--- config.mk ---
export PLATFORM = asap7
export DESIGN_NAME = div_8_seq
export DESIGN_NICKNAME = d
export VERILOG_FILES = /design/src/rtl/div_8_seq.sv
export SDC_FILE = /design/constraint.sdc
export NUM_CORES = 1
export LEC_CHECK = 0
export BUFFER_PORTS_ARGS = -buffer_cell BUFx4_ASAP7_75t_R
export CAP_MARGIN = 20
export CORE_UTILIZATION = 56
export CORNER = BC
export CTS_CLUSTER_DIAMETER = 25
export DETAILED_ROUTE_END_ITERATION = 7
export GPL_ROUTABILITY_DRIVEN = 0
export PLACE_DENSITY_LB_ADDON = 0.25
export RECOVER_POWER = 50
export SYNTH_ARGS = -nofsm -noshare
export SYNTH_HDL_FRONTEND = slang
export SYNTH_SLANG_ARGS = --single-unit
--- constraint.sdc ---
# times in ps, capacitances in fF
create_clock -name clk_i -period 370 [get_ports clk_i]
set_input_delay 74 -clock clk_i [delete_from_list [all_inputs] [get_ports clk_i]]
set_output_delay 74 -clock clk_i [all_outputs]
set_load 0.5 [all_outputs]
--- src/rtl/div_8_seq.sv ---
// Sequential restoring divider: one quotient bit per clock, valid/ready on both sides.
// Optional DIV_8_SEQ_DBZ_EN: a zero divisor skips iteration and flags dbz_o.
//
// state | meaning
// IDLE  | ready for operands
// CALC  | one restoring step per cycle, Width cycles
// DONE  | result held until the consumer takes it
module div_8_seq #(
   parameter int Width = 8
) (
   input  logic             clk_i,
   input  logic             rst_ni,
   input  logic             in_valid_i,
   output logic             in_ready_o,
   input  logic [Width-1:0] dividend_i,
   input  logic [Width-1:0] divisor_i,
   output logic             out_valid_o,
   input  logic             out_ready_i,
   output logic [Width-1:0] quotient_o,
   output logic [Width-1:0] remainder_o,
   output logic             dbz_o
);

   localparam int CntW = (Width > 1) ? $clog2(Width) : 1;
   localparam logic [CntW-1:0] CntLast = CntW'(Width - 1);

   typedef enum logic [1:0] {IDLE, CALC, DONE} state_t;

   state_t           state_q, state_d;
   logic [Width-1:0] dvd_q, dvs_q, quo_q, quo_step;
   // The stored remainder is always < divisor, so only the shifted value needs Width+1 bits.
   logic [Width-1:0] rem_q;
   logic [Width:0]   rem_shift, rem_step;
   logic [CntW-1:0]  cnt_q;
   logic             accept, last_step, take_zero;

   assign accept    = in_valid_i && (state_q == IDLE);
   assign last_step = (state_q == CALC) && (cnt_q == CntLast);

`ifdef DIV_8_SEQ_DBZ_EN
   assign take_zero = accept && (divisor_i == '0);
`else
   assign take_zero = 1'b0;
`endif

   always_comb begin
      rem_shift = {rem_q, dvd_q[Width-1]};
      rem_step  = rem_shift;
      quo_step  = {quo_q[Width-2:0], 1'b0};
      if (rem_shift >= {1'b0, dvs_q}) begin
         rem_step = rem_shift - {1'b0, dvs_q};
         quo_step = {quo_q[Width-2:0], 1'b1};
      end
   end

   always_ff @(posedge clk_i or negedge rst_ni) begin
      if (!rst_ni) state_q <= IDLE;
      else         state_q <= state_d;
   end

   always_comb begin
      state_d     = state_q;
      in_ready_o  = 1'b0;
      out_valid_o = 1'b0;
      case (state_q)
         IDLE: begin
            in_ready_o = 1'b1;
            if (accept) state_d = take_zero ? DONE : CALC;
         end
         CALC: begin
            if (last_step) state_d = DONE;
         end
         DONE: begin
            out_valid_o = 1'b1;
            if (out_ready_i) state_d = IDLE;
         end
         default: state_d = IDLE;
      endcase
   end

   always_ff @(posedge clk_i or negedge rst_ni) begin
      if (!rst_ni) begin
         dvd_q <= '0;
         dvs_q <= '0;
         rem_q <= '0;
         quo_q <= '0;
         cnt_q <= '0;
      end else if (accept) begin
         dvd_q <= dividend_i;
         dvs_q <= divisor_i;
         rem_q <= '0;
         quo_q <= '0;
         cnt_q <= '0;
      end else if (state_q == CALC) begin
         dvd_q <= {dvd_q[Width-2:0], 1'b0};
         rem_q <= rem_step[Width-1:0];
         quo_q <= quo_step;
         cnt_q <= cnt_q + 1'b1;
      end
   end

`ifdef DIV_8_SEQ_DBZ_EN
   logic dbz_q;
   assign dbz_o = dbz_q;

   always_ff @(posedge clk_i or negedge rst_ni) begin
      if (!rst_ni) begin
         quotient_o  <= '0;
         remainder_o <= '0;
         dbz_q       <= 1'b0;
      end else if (last_step) begin
         quotient_o  <= quo_step;
         remainder_o <= rem_step[Width-1:0];
         dbz_q       <= 1'b0;
      end else if (take_zero) begin
         quotient_o  <= '1;
         remainder_o <= dividend_i;
         dbz_q       <= 1'b1;
      end
   end
`else
   assign dbz_o = 1'b0;

   always_ff @(posedge clk_i or negedge rst_ni) begin
      if (!rst_ni) begin
         quotient_o  <= '0;
         remainder_o <= '0;
      end else if (last_step) begin
         quotient_o  <= quo_step;
         remainder_o <= rem_step[Width-1:0];
      end
   end
`endif

endmodule
Word level (Yosys, flattened, before mapping) --
Index checks and enable logic that the tools add are counted.
Storage, ports and cells: flip-flop bits (word level) 52
Cells by class: add/subtract/negate cells 2, order comparisons 1, equality and inequality tests 6, multiplexer cells 16, reduce and logical (&&, ||, !) cells 5
Operators by type and width (number):
- 8-bit 2-to-1 mux | 5
- 7-bit 2-to-1 mux | 2
- 9-bit by 8-bit >= comparator with 1-bit output | 1
- 8-bit subtractor | 1
- 2-bit 2-to-1 mux | 3
- 3-bit 2-to-1 mux | 2
- 2-bit inequality test, second input constant | 3
- 2-bit case mux with 3 select lines | 1
- 3-bit by 1-bit adder with 3-bit output, second input constant | 1
- 3-bit equality test, second input constant | 1
- 1-bit 2-to-1 mux | 3
- 3-bit AND reduction | 1
- 2-bit by 1-bit equality test with 1-bit output, second input constant | 1
- 2-bit equality test, second input constant | 1
- 1-bit logical AND | 2
- 2-bit zero test | 1
- 2-bit nonzero test | 1

Longest topological paths before layout --
Gate-level depths: netlist of run 1.
word-level depth 4, gate-level depth with buffers 9, depth with buffers taken out 9

Worst setup path before layout of run 1 --
No wires, ideal clock.
path kind reg2reg, start register rem_q[0], end register rem_q[5], setup time 15.7 ps, data arrival time 232.8 ps, required time 354.3 ps, setup slack 121.5 ps, cell stages (with the launch flop) 9, buffers on the path 1, clock period less this slack 248.5 ps, cells stage by stage DFFASRHQNx1 > XOR2x2 > OR3x1 > OR5x1 > OA211x2 > BUFx6f > AO22x1 > XNOR2x1 > OAI22x1
Between the ends: cells in the longest elaborated chain, start to end 4, elaborated cells between the ends (all ways) 5, those cells by class add/sub: 1; order compare: 1; mux: 3
RTL lines:
- from (decl) | line 32 | logic [Width-1:0] rem_q;
- from (signal assigned) | line 96 | rem_q <= rem_step[Width-1:0];
- 8-bit subtractor or 9-bit by 8-bit >= comparator with 1-bit output (tied branches) | line 51, 50
- 8-bit 2-to-1 mux * | line 50 | if (rem_shift >= {1'b0, dvs_q}) begin
- 8-bit 2-to-1 mux * | line 94 | end else if (state_q == CALC) begin
- 8-bit 2-to-1 mux * | line 88 | end else if (accept) begin
Mark *: on every way between the ends. The rest lies on a longest branch, timed or not. The select of a mux whose other input is x is not followed. A chain may end at the register's enable or synchronous reset.

Worst setup path after layout of run 1 --
start register dvs_q[2], end register rem_q[7]
Between the ends: cells in the longest elaborated chain, start to end 4, elaborated cells between the ends (all ways) 5, those cells by class add/sub: 1; order compare: 1; mux: 3
RTL lines:
- from (decl) | line 30 | logic [Width-1:0] dvd_q, dvs_q, quo_q, quo_step;
- from (signal assigned) | line 90 | dvs_q <= divisor_i;
- 8-bit subtractor or 9-bit by 8-bit >= comparator with 1-bit output (tied branches) | line 51, 50
- 8-bit 2-to-1 mux * | line 50
- 8-bit 2-to-1 mux * | line 94
- 8-bit 2-to-1 mux * | line 88
Marks and branches as above.

==> summary.txt, run 1 <==
Routing
  – Routed wire length per instance: 1.72 µm
  – DRC violations left: 0
  – Drt total wl: 769 µm
  – Antenna Nets Post-Route: 0
  – Via count: 2,929
  – Vias per cell: 6.57
  – DR iter-0 viols: 107
  – Iteration count of the initial detailed-routing pass: 4

Min path
  – HP Class: reg -> reg
  – Hold-critical path depth: 1

Floorplan
  – Die area: 117 µm²
  – Die height: 10.8 µm
  – Starting density of the core: 0.575
  – Ports: 39
  – Placement row count: 32
  – CORE AREA: 76.0 µm²
  – Die X-Extent: 10.8 µm

Logic synthesis
  – Adder-Cell Fraction of Synth Area: 0.0107
  – Mapped Area: 43.7 µm²
  – Post-synthesis compound-gate area fraction: 0.260
  – Post-synthesis xor/xnor area fraction: 0.0597
  – Asr flop ratio synth: 1.00
  – Synth top area share: 0.451
  – Cell taking the most area after synthesis: DFFASRHQNx1
  – Top cells by area, synth: DFFASRHQNx1 (45%), AO21x1 (7.2%), AND2x2 (5.0%)
  – Fraction of the mapped netlist area in simple logic gates: 0.135
  – Yosys cell types: 35
  – Synth Warn #: 1
  – Synth Flop Type: DFFASRHQNx1
  – Largest family of logic cells by synthesized area: compound AO/OA/AOI/OAI gates
  – Post-synthesis cell count: 302
  – Avg Cell Area, Syn: 0.145 µm²
  – Fraction of the yosys area taken by sequential cells: 0.451
  – Yosys reg bits: 52

Setup path
  – Setup crit start kind: flop
  – CP max FO: 9
  – Critical path endpoint: rem_q[7]
  – Reg-to-reg startpoint: dvs_q[2]
  – WP data required: 399 ps
  – Critical Path Sink Type: flop
  – Critical path startpoint: dvs_q[2]
  – R2r setup slk: 100 ps
  – Arrival time at the worst endpoint: 299 ps
  – Reg-to-Reg End: rem_q[7]
  – Worst Path Class, Setup: reg -> reg
  – Worst r2r path cells: 7

Layout
  – Area growth, synth to finish: 16.6%
  – Post-route cell area: 51.0 µm²
  – Number of fill cells: 430
  – Fraction of layout cells with a size suffix above 1: 0.293
  – # diodes: 0
  – Final #Nets: 402

Timing
  – Endpoints failing hold: 0
  – Tmin final: 270 ps
  – Post-layout worst setup margin: 100 ps
  – Hold slack: 41.0 ps
  – Slew HR: 0.466
  – Setup_tns: 0 ps
  – Setup-failing EPs final: 0
  – Unrepaired setup endpoints after global routing: no
  – F_max: 3.70 GHz
  – Layout Skew: 5.78 ps
  – Slew Viols, Final: 0
  – Worst-margin pin slew: 171 ps
  – Period utilization: 0.730

Power
  – Pwr Total: 1.53 mW
  – VDD IR max: 6.29 mV
  – Pwr/cell area: 29,900 nW/µm²
  – Pleak: 23.9 nW

Clocking
  – CTS buffer count: 5
  – Postcts setup bufs: 0
  – Root Buffer: BUFx2
  – CTS sink cnt: 52
  – CTS tree: done
  – H-tree depth: 2
  – # resized after CTS: 0
  – Clock transition at path regs: 37 ps
  – Clock Latency Late Sink: 45 ps
  – Clk buf depth: 2
  – Cts hold-fix bufs: 0

Place
  – Setup WS pre-CTS: 109 ps
  – DP Area: 50.1 µm²
  – IO Port Bufs: 37
  – Dpl hpwl: 574 µm

Global route
  – GR Overflow Total: 0
  – First-pass GRT wire length: 1.31 mm
  – Pin count of the biggest net entering global routing: 53
  – GRT Total Usage: 0.0828
  – Vias in the first global route: 2,815

Job
  – Total of max-cap violations: 0

Status
  – Status: completed
==> cells by family after synthesis <==
logic type	Yosys count
DFF	52
other	2
and+or+nand+nor	67
adders and majority gates	3
AOI/OAI and AO/OA	99
xor gates and xnor gates	16
buffers and inverters	63
==> stage by stage <==
| stage | util | std cells |
|---|---|---|
| 3_5_place_dp | 0.659 | 438 |
| 3_3_place_gp | 0.659 | 438 |
| 4_1_cts | 0.671 | 446 |
| 2_1_floorplan | - | 353 |
| 6_report | 0.670 | 446 |
| 5_1_grt | 0.670 | 446 |
==> worst max-delay path: stages, from the launching register on <==
cell,delay [ps]
DFFASRHQNx1,60
INVx1,30
AO221x2,31
AO222x2,33
AO21x1,33
NAND2x1,27
AO31x2,22
AO32x1,18
==> worst min-delay path by stage <==
stage	startpoint	endpoint	slack, ps
final	quo_q[0]	quo_q[1]	41
after global routing	quo_q[0]	quo_q[1]	41
after floorplan	quo_q[0]	quo_q[1]	37
after detailed placement	quo_q[0]	quo_q[1]	39
after global placement	quo_q[0]	quo_q[1]	39
after CTS	quo_q[0]	quo_q[1]	40
==> layer usage <==
layer / share of wire / vias up / global-route usage / routed length [µm]
M5: 0.031 / 0 / 0.0264 / 24
M4: 0.092 / 23 / 0.0207 / 71
M3: 0.52 / 154 / 0.171 / 397
M1: - / 1120 / - / -
M2: 0.36 / 1632 / 0.186 / 275
M6: 0 / 0 / 0 / 0
M7: 0 / - / 0 / 0
==> synthesized netlist by cell type (all sizes together), types with 4 or more instances <==
master	count
NOR2	4
OA21	14
OAI21	9
XOR2	7
OAI22	5
NAND2	16
AO221	5
XNOR2	9
AO32	10
AND3	4
AND2	25
OR3	16
INV	45
BUF	18
AOI21	8
DFFASRHQN	52
AO21	36
==> report_power, final <==
group	leakage, nW	switching [mW]	internal [mW]
Combinational	17.2	0.418	0.504
Clock	0.680	0.0708	0.0518
Sequential	6.00	0.116	0.365
Total	23.9	0.605	0.921
==> area by class of cell <==
class,count,area (µm²),share of cell area
tie cells,53,2.32,0.0455
well taps,64,1.87,0.0366
flip-flops and latches,52,19.7,0.387
repair buffers,39,3.91,0.0767
clock buffers,7,0.773,0.0152
clock inverters,1,0.102,0.00200
multi-input cells,185,20.3,0.399
inverters,45,1.97,0.0386
==> flip-flops by register name (all words and copies together), names as in the netlist <==
name and count:
dvd_q 8, dvs_q 8, quotient_o 8, rem_q 8
remainder_o 8, quo_q 7, cnt_q 3, state_q 2
==> cell usage in the layout (no fill, tap or decap), types with 2 or more instances in the layout <==
cell	n
OA21x2	14
AO21x1	36
BUFx4	36
AOI221x1	2
BUFx2	7
AO22x1	2
DFFASRHQNx1	52
MAJx2	2
NOR2x1	4
XNOR2x2	7
AND2x2	25
AO32x1	10
AO31x2	2
OR3x1	16
XOR2x2	6
AND3x1	4
OAI21x1	9
XNOR2x1	2
AO221x1	2
NAND2x1	16
INVx1	45
AOI21x1	8
OA222x2	2
TIEHIx1	52
OAI22x1	5
AO221x2	3
AO222x2	2
(Power assumes the default switching activity.)
==> run 2, diff against run 1 <==
Clock period 370 ps to 260 ps, I/O delays scaled along.
==> run 2 against run 1 <==
Against the previous run:
- die area unchanged
- maximum frequency up 6.7%
- worst hold slack worse by 17 ps
- global-route usage down 0.18 points
- first-iteration DRC count down 8.4%
- critical endpoint is now rem_q[5]
- largest power group unchanged
==> summary.txt, run 2 (synthesis results as in run 1) <==
Status
  – Status: completed

Layout
  – Post-Route Utilization: 0.692
  – Fraction of layout cells with a size suffix above 1: 0.325
  – # diodes: 0
  – Area growth, synth to finish: 20.4%
  – Most frequent cells in the layout: DFFASRHQNx1 (52), TIEHIx1 (52), INVx1 (45), AO21x1 (36), BUFx4 (36)
  – Post-route cell area: 52.6 µm²
  – Final #Nets: 420
  – Number of fill cells: 416

Clocking
  – CTS sink cnt: 52
  – Clock transition at path regs: 35 ps
  – CTS buffer count: 5
  – CTS tree: done
  – Clock Latency Late Sink: 44 ps
  – Clk buf depth: 2
  – Root Buffer: BUFx2
  – H-tree depth: 2
  – Cts hold-fix bufs: 0
  – Postcts setup bufs: 0
  – # resized after CTS: 0

Timing
  – Worst-margin pin slew: 174 ps
  – Setup-failing EPs final: 0
  – Period utilization: 0.973
  – Slew HR: 0.456
  – Tmin final: 253 ps
  – Endpoints failing hold: 0
  – F_max: 3.95 GHz
  – Slew Viols, Final: 0
  – Layout Skew: 5.11 ps
  – Unrepaired setup endpoints after global routing: no
  – Post-layout worst setup margin: 6.96 ps
  – Setup_tns: 0 ps

Place
  – Setup WS pre-CTS: 13.4 ps
  – DP Area: 51.8 µm²
  – Dpl hpwl: 584 µm
  – IO Port Bufs: 37

Power
  – Pleak: 25.5 nW
  – VDD IR max: 8.48 mV
  – Pwr Total: 2.25 mW
  – Pwr/cell area: 42,700 nW/µm²

Floorplan
  – CORE AREA: 76.0 µm²
  – Placement row count: 32
  – Die X-Extent: 10.8 µm
  – Starting density of the core: 0.575
  – Die area: 117 µm²
  – Die height: 10.8 µm
  – Ports: 39

Global route
  – GRT Total Usage: 0.0810
  – First-pass GRT wire length: 1.28 mm
  – Pin count of the biggest net entering global routing: 53
  – GR Overflow Total: 0
  – Vias in the first global route: 2,812

Routing
  – Antenna Nets Post-Route: 0
  – Vias per cell: 6.46
  – DRC violations left: 0
  – Via count: 2,996
  – Drt total wl: 767 µm
  – M4 WL: 54 µm
  – Wl on M2: 299 µm
  – M3 WL: 388 µm
  – DR iter-0 viols: 98
  – Routed wire length per instance: 1.65 µm
  – Iteration count of the initial detailed-routing pass: 4

Setup path
  – Critical Path Sink Type: flop
  – CP max FO: 9
  – Setup crit start kind: flop
  – Arrival time at the worst endpoint: 282 ps
  – Worst Path Class, Setup: reg -> reg
  – WP data required: 289 ps

Job
  – Total of max-cap violations: 0

Min path
  – HP Class: in -> reg
==> run 2: layer usage <==
layer  track usage  share of wire  up-vias
M1               -              -     1154
M2           0.185           0.39     1660
M3           0.166           0.51      153
M4          0.0177          0.070       29
M5          0.0264          0.033        0
M6               0              0        0
M7               0              0        -
==> run 2: critical path: stages (launching register included) <==
cell and delay [ps]:
DFFASRHQNx1 61, INVx1 22, AO221x2 29, AO222x2 32
AO21x1 33, AO22x1 30, XNOR2x1 20, OAI22x1 12
==> run 2: path summary, 6_finish.rpt <==
| check | to | slack, ps | depth (start not counted) | start |
|---|---|---|---|---|
| worst max-delay path | rem_q[5] | 7 | 7 | dvs_q[4] |
| worst min-delay path | dvd_q[0] | 24 | 2 | dividend_i[0] |
| worst max register to register | rem_q[5] | 7 | 7 | dvs_q[4] |
| worst min register to register | quo_q[1] | 38 | 1 | quo_q[0] |
| max in group asynchronous | dvs_q[6] | 185 | 1 | rst_ni |
| min in group asynchronous | dvd_q[5] | 32 | 1 | rst_ni |
==> run 2: final cells by class <==
class                      instances  area (µm²)  area share
tap                               64        1.87      0.0355
timing repair buffer              57        5.55       0.106
inverter                          45        1.97      0.0374
clock buffer                       7       0.773      0.0147
sequential                        52        19.7       0.375
multi-input combinational        185        20.3       0.386
tie                               53        2.32      0.0441
clock inverter                     1       0.102     0.00194
==> run 2: stage by stage <==
step                hold WS (ps)  instances
finish                      24.5        464
global placement            38.2        456
floorplan                   35.1        353
global route                21.7        464
detailed placement          38.4        456
CTS                         19.5        464
==> run 2: power by group <==
part           switching [mW]  internal (mW)  total [mW]
combinational           0.655          0.779        1.43
sequential              0.121          0.520       0.640
clock                   0.100         0.0738       0.174
total                   0.875           1.37        2.25
==> run 3, diff against run 2 <==
Settings changed: CORE_MARGIN from default to 1.5, REMOVE_ABC_BUFFERS from default to 1.
Clock period 260 ps to 300 ps, I/O delays scaled along.
==> run 3 against run 2 <==
Against the previous run:
- worst hold slack improved by 7.0 ps
- global-route usage decreased by 0.97 points
- via count rose by 0.93%
- setup slack better by 25 ps
- power shrank 16%
==> summary.txt, run 3 (synthesis results as in run 1) <==
Routing
  – Iteration count of the initial detailed-routing pass: 3
  – Vias per cell: 6.75
  – Drt total wl: 797 µm
  – Via count: 3,024
  – Antenna Nets Post-Route: 0
  – Routed wire length per instance: 1.78 µm
  – DRC violations left: 0
  – DR iter-0 viols: 90

Timing
  – Setup-failing EPs final: 0
  – Post-layout worst setup margin: 32.0 ps
  – Layout Skew: 5.25 ps
  – Setup_tns: 0 ps
  – Slew Viols, Final: 0
  – Worst-margin pin slew: 180 ps
  – Unrepaired setup endpoints after global routing: no
  – Endpoints failing hold: 0
  – Tmin final: 268 ps
  – Period utilization: 0.893
  – Slew HR: 0.437
  – F_max: 3.73 GHz

Floorplan
  – Die X-Extent: 11.8 µm
  – Placement row count: 32
  – Ports: 39
  – Starting density of the core: 0.575
  – Die height: 11.8 µm
  – Die area: 140 µm²
  – CORE AREA: 76.0 µm²

Layout
  – Most frequent cells in the layout: DFFASRHQNx1 (52), TIEHIx1 (52), INVx1 (45), AO21x1 (36), BUFx4 (36)
  – Final #Nets: 404
  – Area of the multi-input gates: 20.3 µm²
  – Fraction of layout cells with a size suffix above 1: 0.297
  – Area growth, synth to finish: 16.8%
  – Number of fill cells: 385
  – Final Non-Filler Cells: 448
  – Post-route cell area: 51.1 µm²
  – # diodes: 0
  – Reg area: 19.7 µm²

Clocking
  – Clock Latency Late Sink: 44 ps
  – Postcts setup bufs: 0
  – H-tree depth: 2
  – CTS sink cnt: 52
  – Clock transition at path regs: 38 ps
  – # resized after CTS: 0
  – Clk buf depth: 2
  – Root Buffer: BUFx2
  – CTS buffer count: 5
  – Cts hold-fix bufs: 0
  – CTS tree: done

Place
  – Inst Count DP: 440
  – IO Port Bufs: 37
  – Dpl hpwl: 588 µm
  – Setup WS pre-CTS: 40.8 ps
  – DP Area: 50.3 µm²

Setup path
  – Setup crit start kind: flop
  – Arrival time at the worst endpoint: 298 ps
  – CP max FO: 9
  – WP data required: 330 ps
  – Critical Path Sink Type: flop
  – Worst Path Class, Setup: reg -> reg

Power
  – Pwr/cell area: 36,800 nW/µm²
  – Pleak: 24.0 nW
  – VDD IR max: 8.26 mV

Job
  – Total of max-cap violations: 0

Global route
  – Pin count of the biggest net entering global routing: 53
  – First-pass GRT wire length: 1.31 mm
  – GR Overflow Total: 0
  – Vias in the first global route: 2,803
  – GRT Total Usage: 0.0713

Status
  – Status: completed

Min path
  – HP Class: in -> reg
-- run 3: cell count changes in the layout (fill, tap and decap cells not counted), sizes merged --
| cell | before | now |
|---|---|---|
| BUF | 64 | 47 |
| INV | 46 | 47 |
-- run 3: worst max-delay path, cell delays in order (launching register included) --
cell and delay [ps]:
DFFASRHQNx1 61, INVx1 29, AO221x2 30, AO222x2 33
AO21x1 32, NAND2x1 26, AO31x2 22, AO32x1 18
-- run 3: area by class of cell --
cell class | instances | share of cell area
Sequential cell | 52 | 0.386
Clock inverter | 2 | 0.00400
Clock buffer | 6 | 0.0117
Multi-Input combinational cell | 185 | 0.398
Inverter | 45 | 0.0385
Tie cell | 53 | 0.0454
Timing Repair Buffer | 41 | 0.0799
Tap cell | 64 | 0.0365
-- run 3: routing by layer --
metal  global-route usage  routed length [µm]  up-vias  share of wire
M1                      -                   -     1123              -
M2                  0.167                 293     1659           0.37
M3                  0.144                 392      217           0.49
M4                 0.0182                  88       25           0.11
M5                 0.0188                  22        0          0.028
M6                      0                   0        0              0
M7                      0                   0        -              0
-- run 3: worst paths after layout --
path / start / to / slack [ps] / depth (start not counted)
max in group asynchronous: rst_ni / dvs_q[5] / 217 / 1
hold reg to reg: quo_q[0] / quo_q[1] / 35 / 1
setup / recovery: dvs_q[2] / rem_q[7] / 32 / 7
hold / removal: dividend_i[0] / dvd_q[0] / 32 / 2
min in group asynchronous: rst_ni / dvd_q[2] / 37 / 1
setup reg to reg: dvs_q[2] / rem_q[7] / 32 / 7
-- run 3: power breakdown --
group | internal [mW] | switching (mW) | total [mW]
clock network | 0.0523 | 0.0912 | 0.144
logic | 0.625 | 0.521 | 1.15
registers | 0.451 | 0.140 | 0.590
total | 1.13 | 0.752 | 1.88
-- run 3: per-stage QoR --
step	hold WS (ps)	total power [mW]	util
CTS	27.8	1.88	0.672
global route	29.7	1.95	0.672
floorplan	36.9	1.53	-
detailed placement	37.8	1.74	0.662
finish	31.5	1.88	0.672
global placement	37.9	1.73	0.662
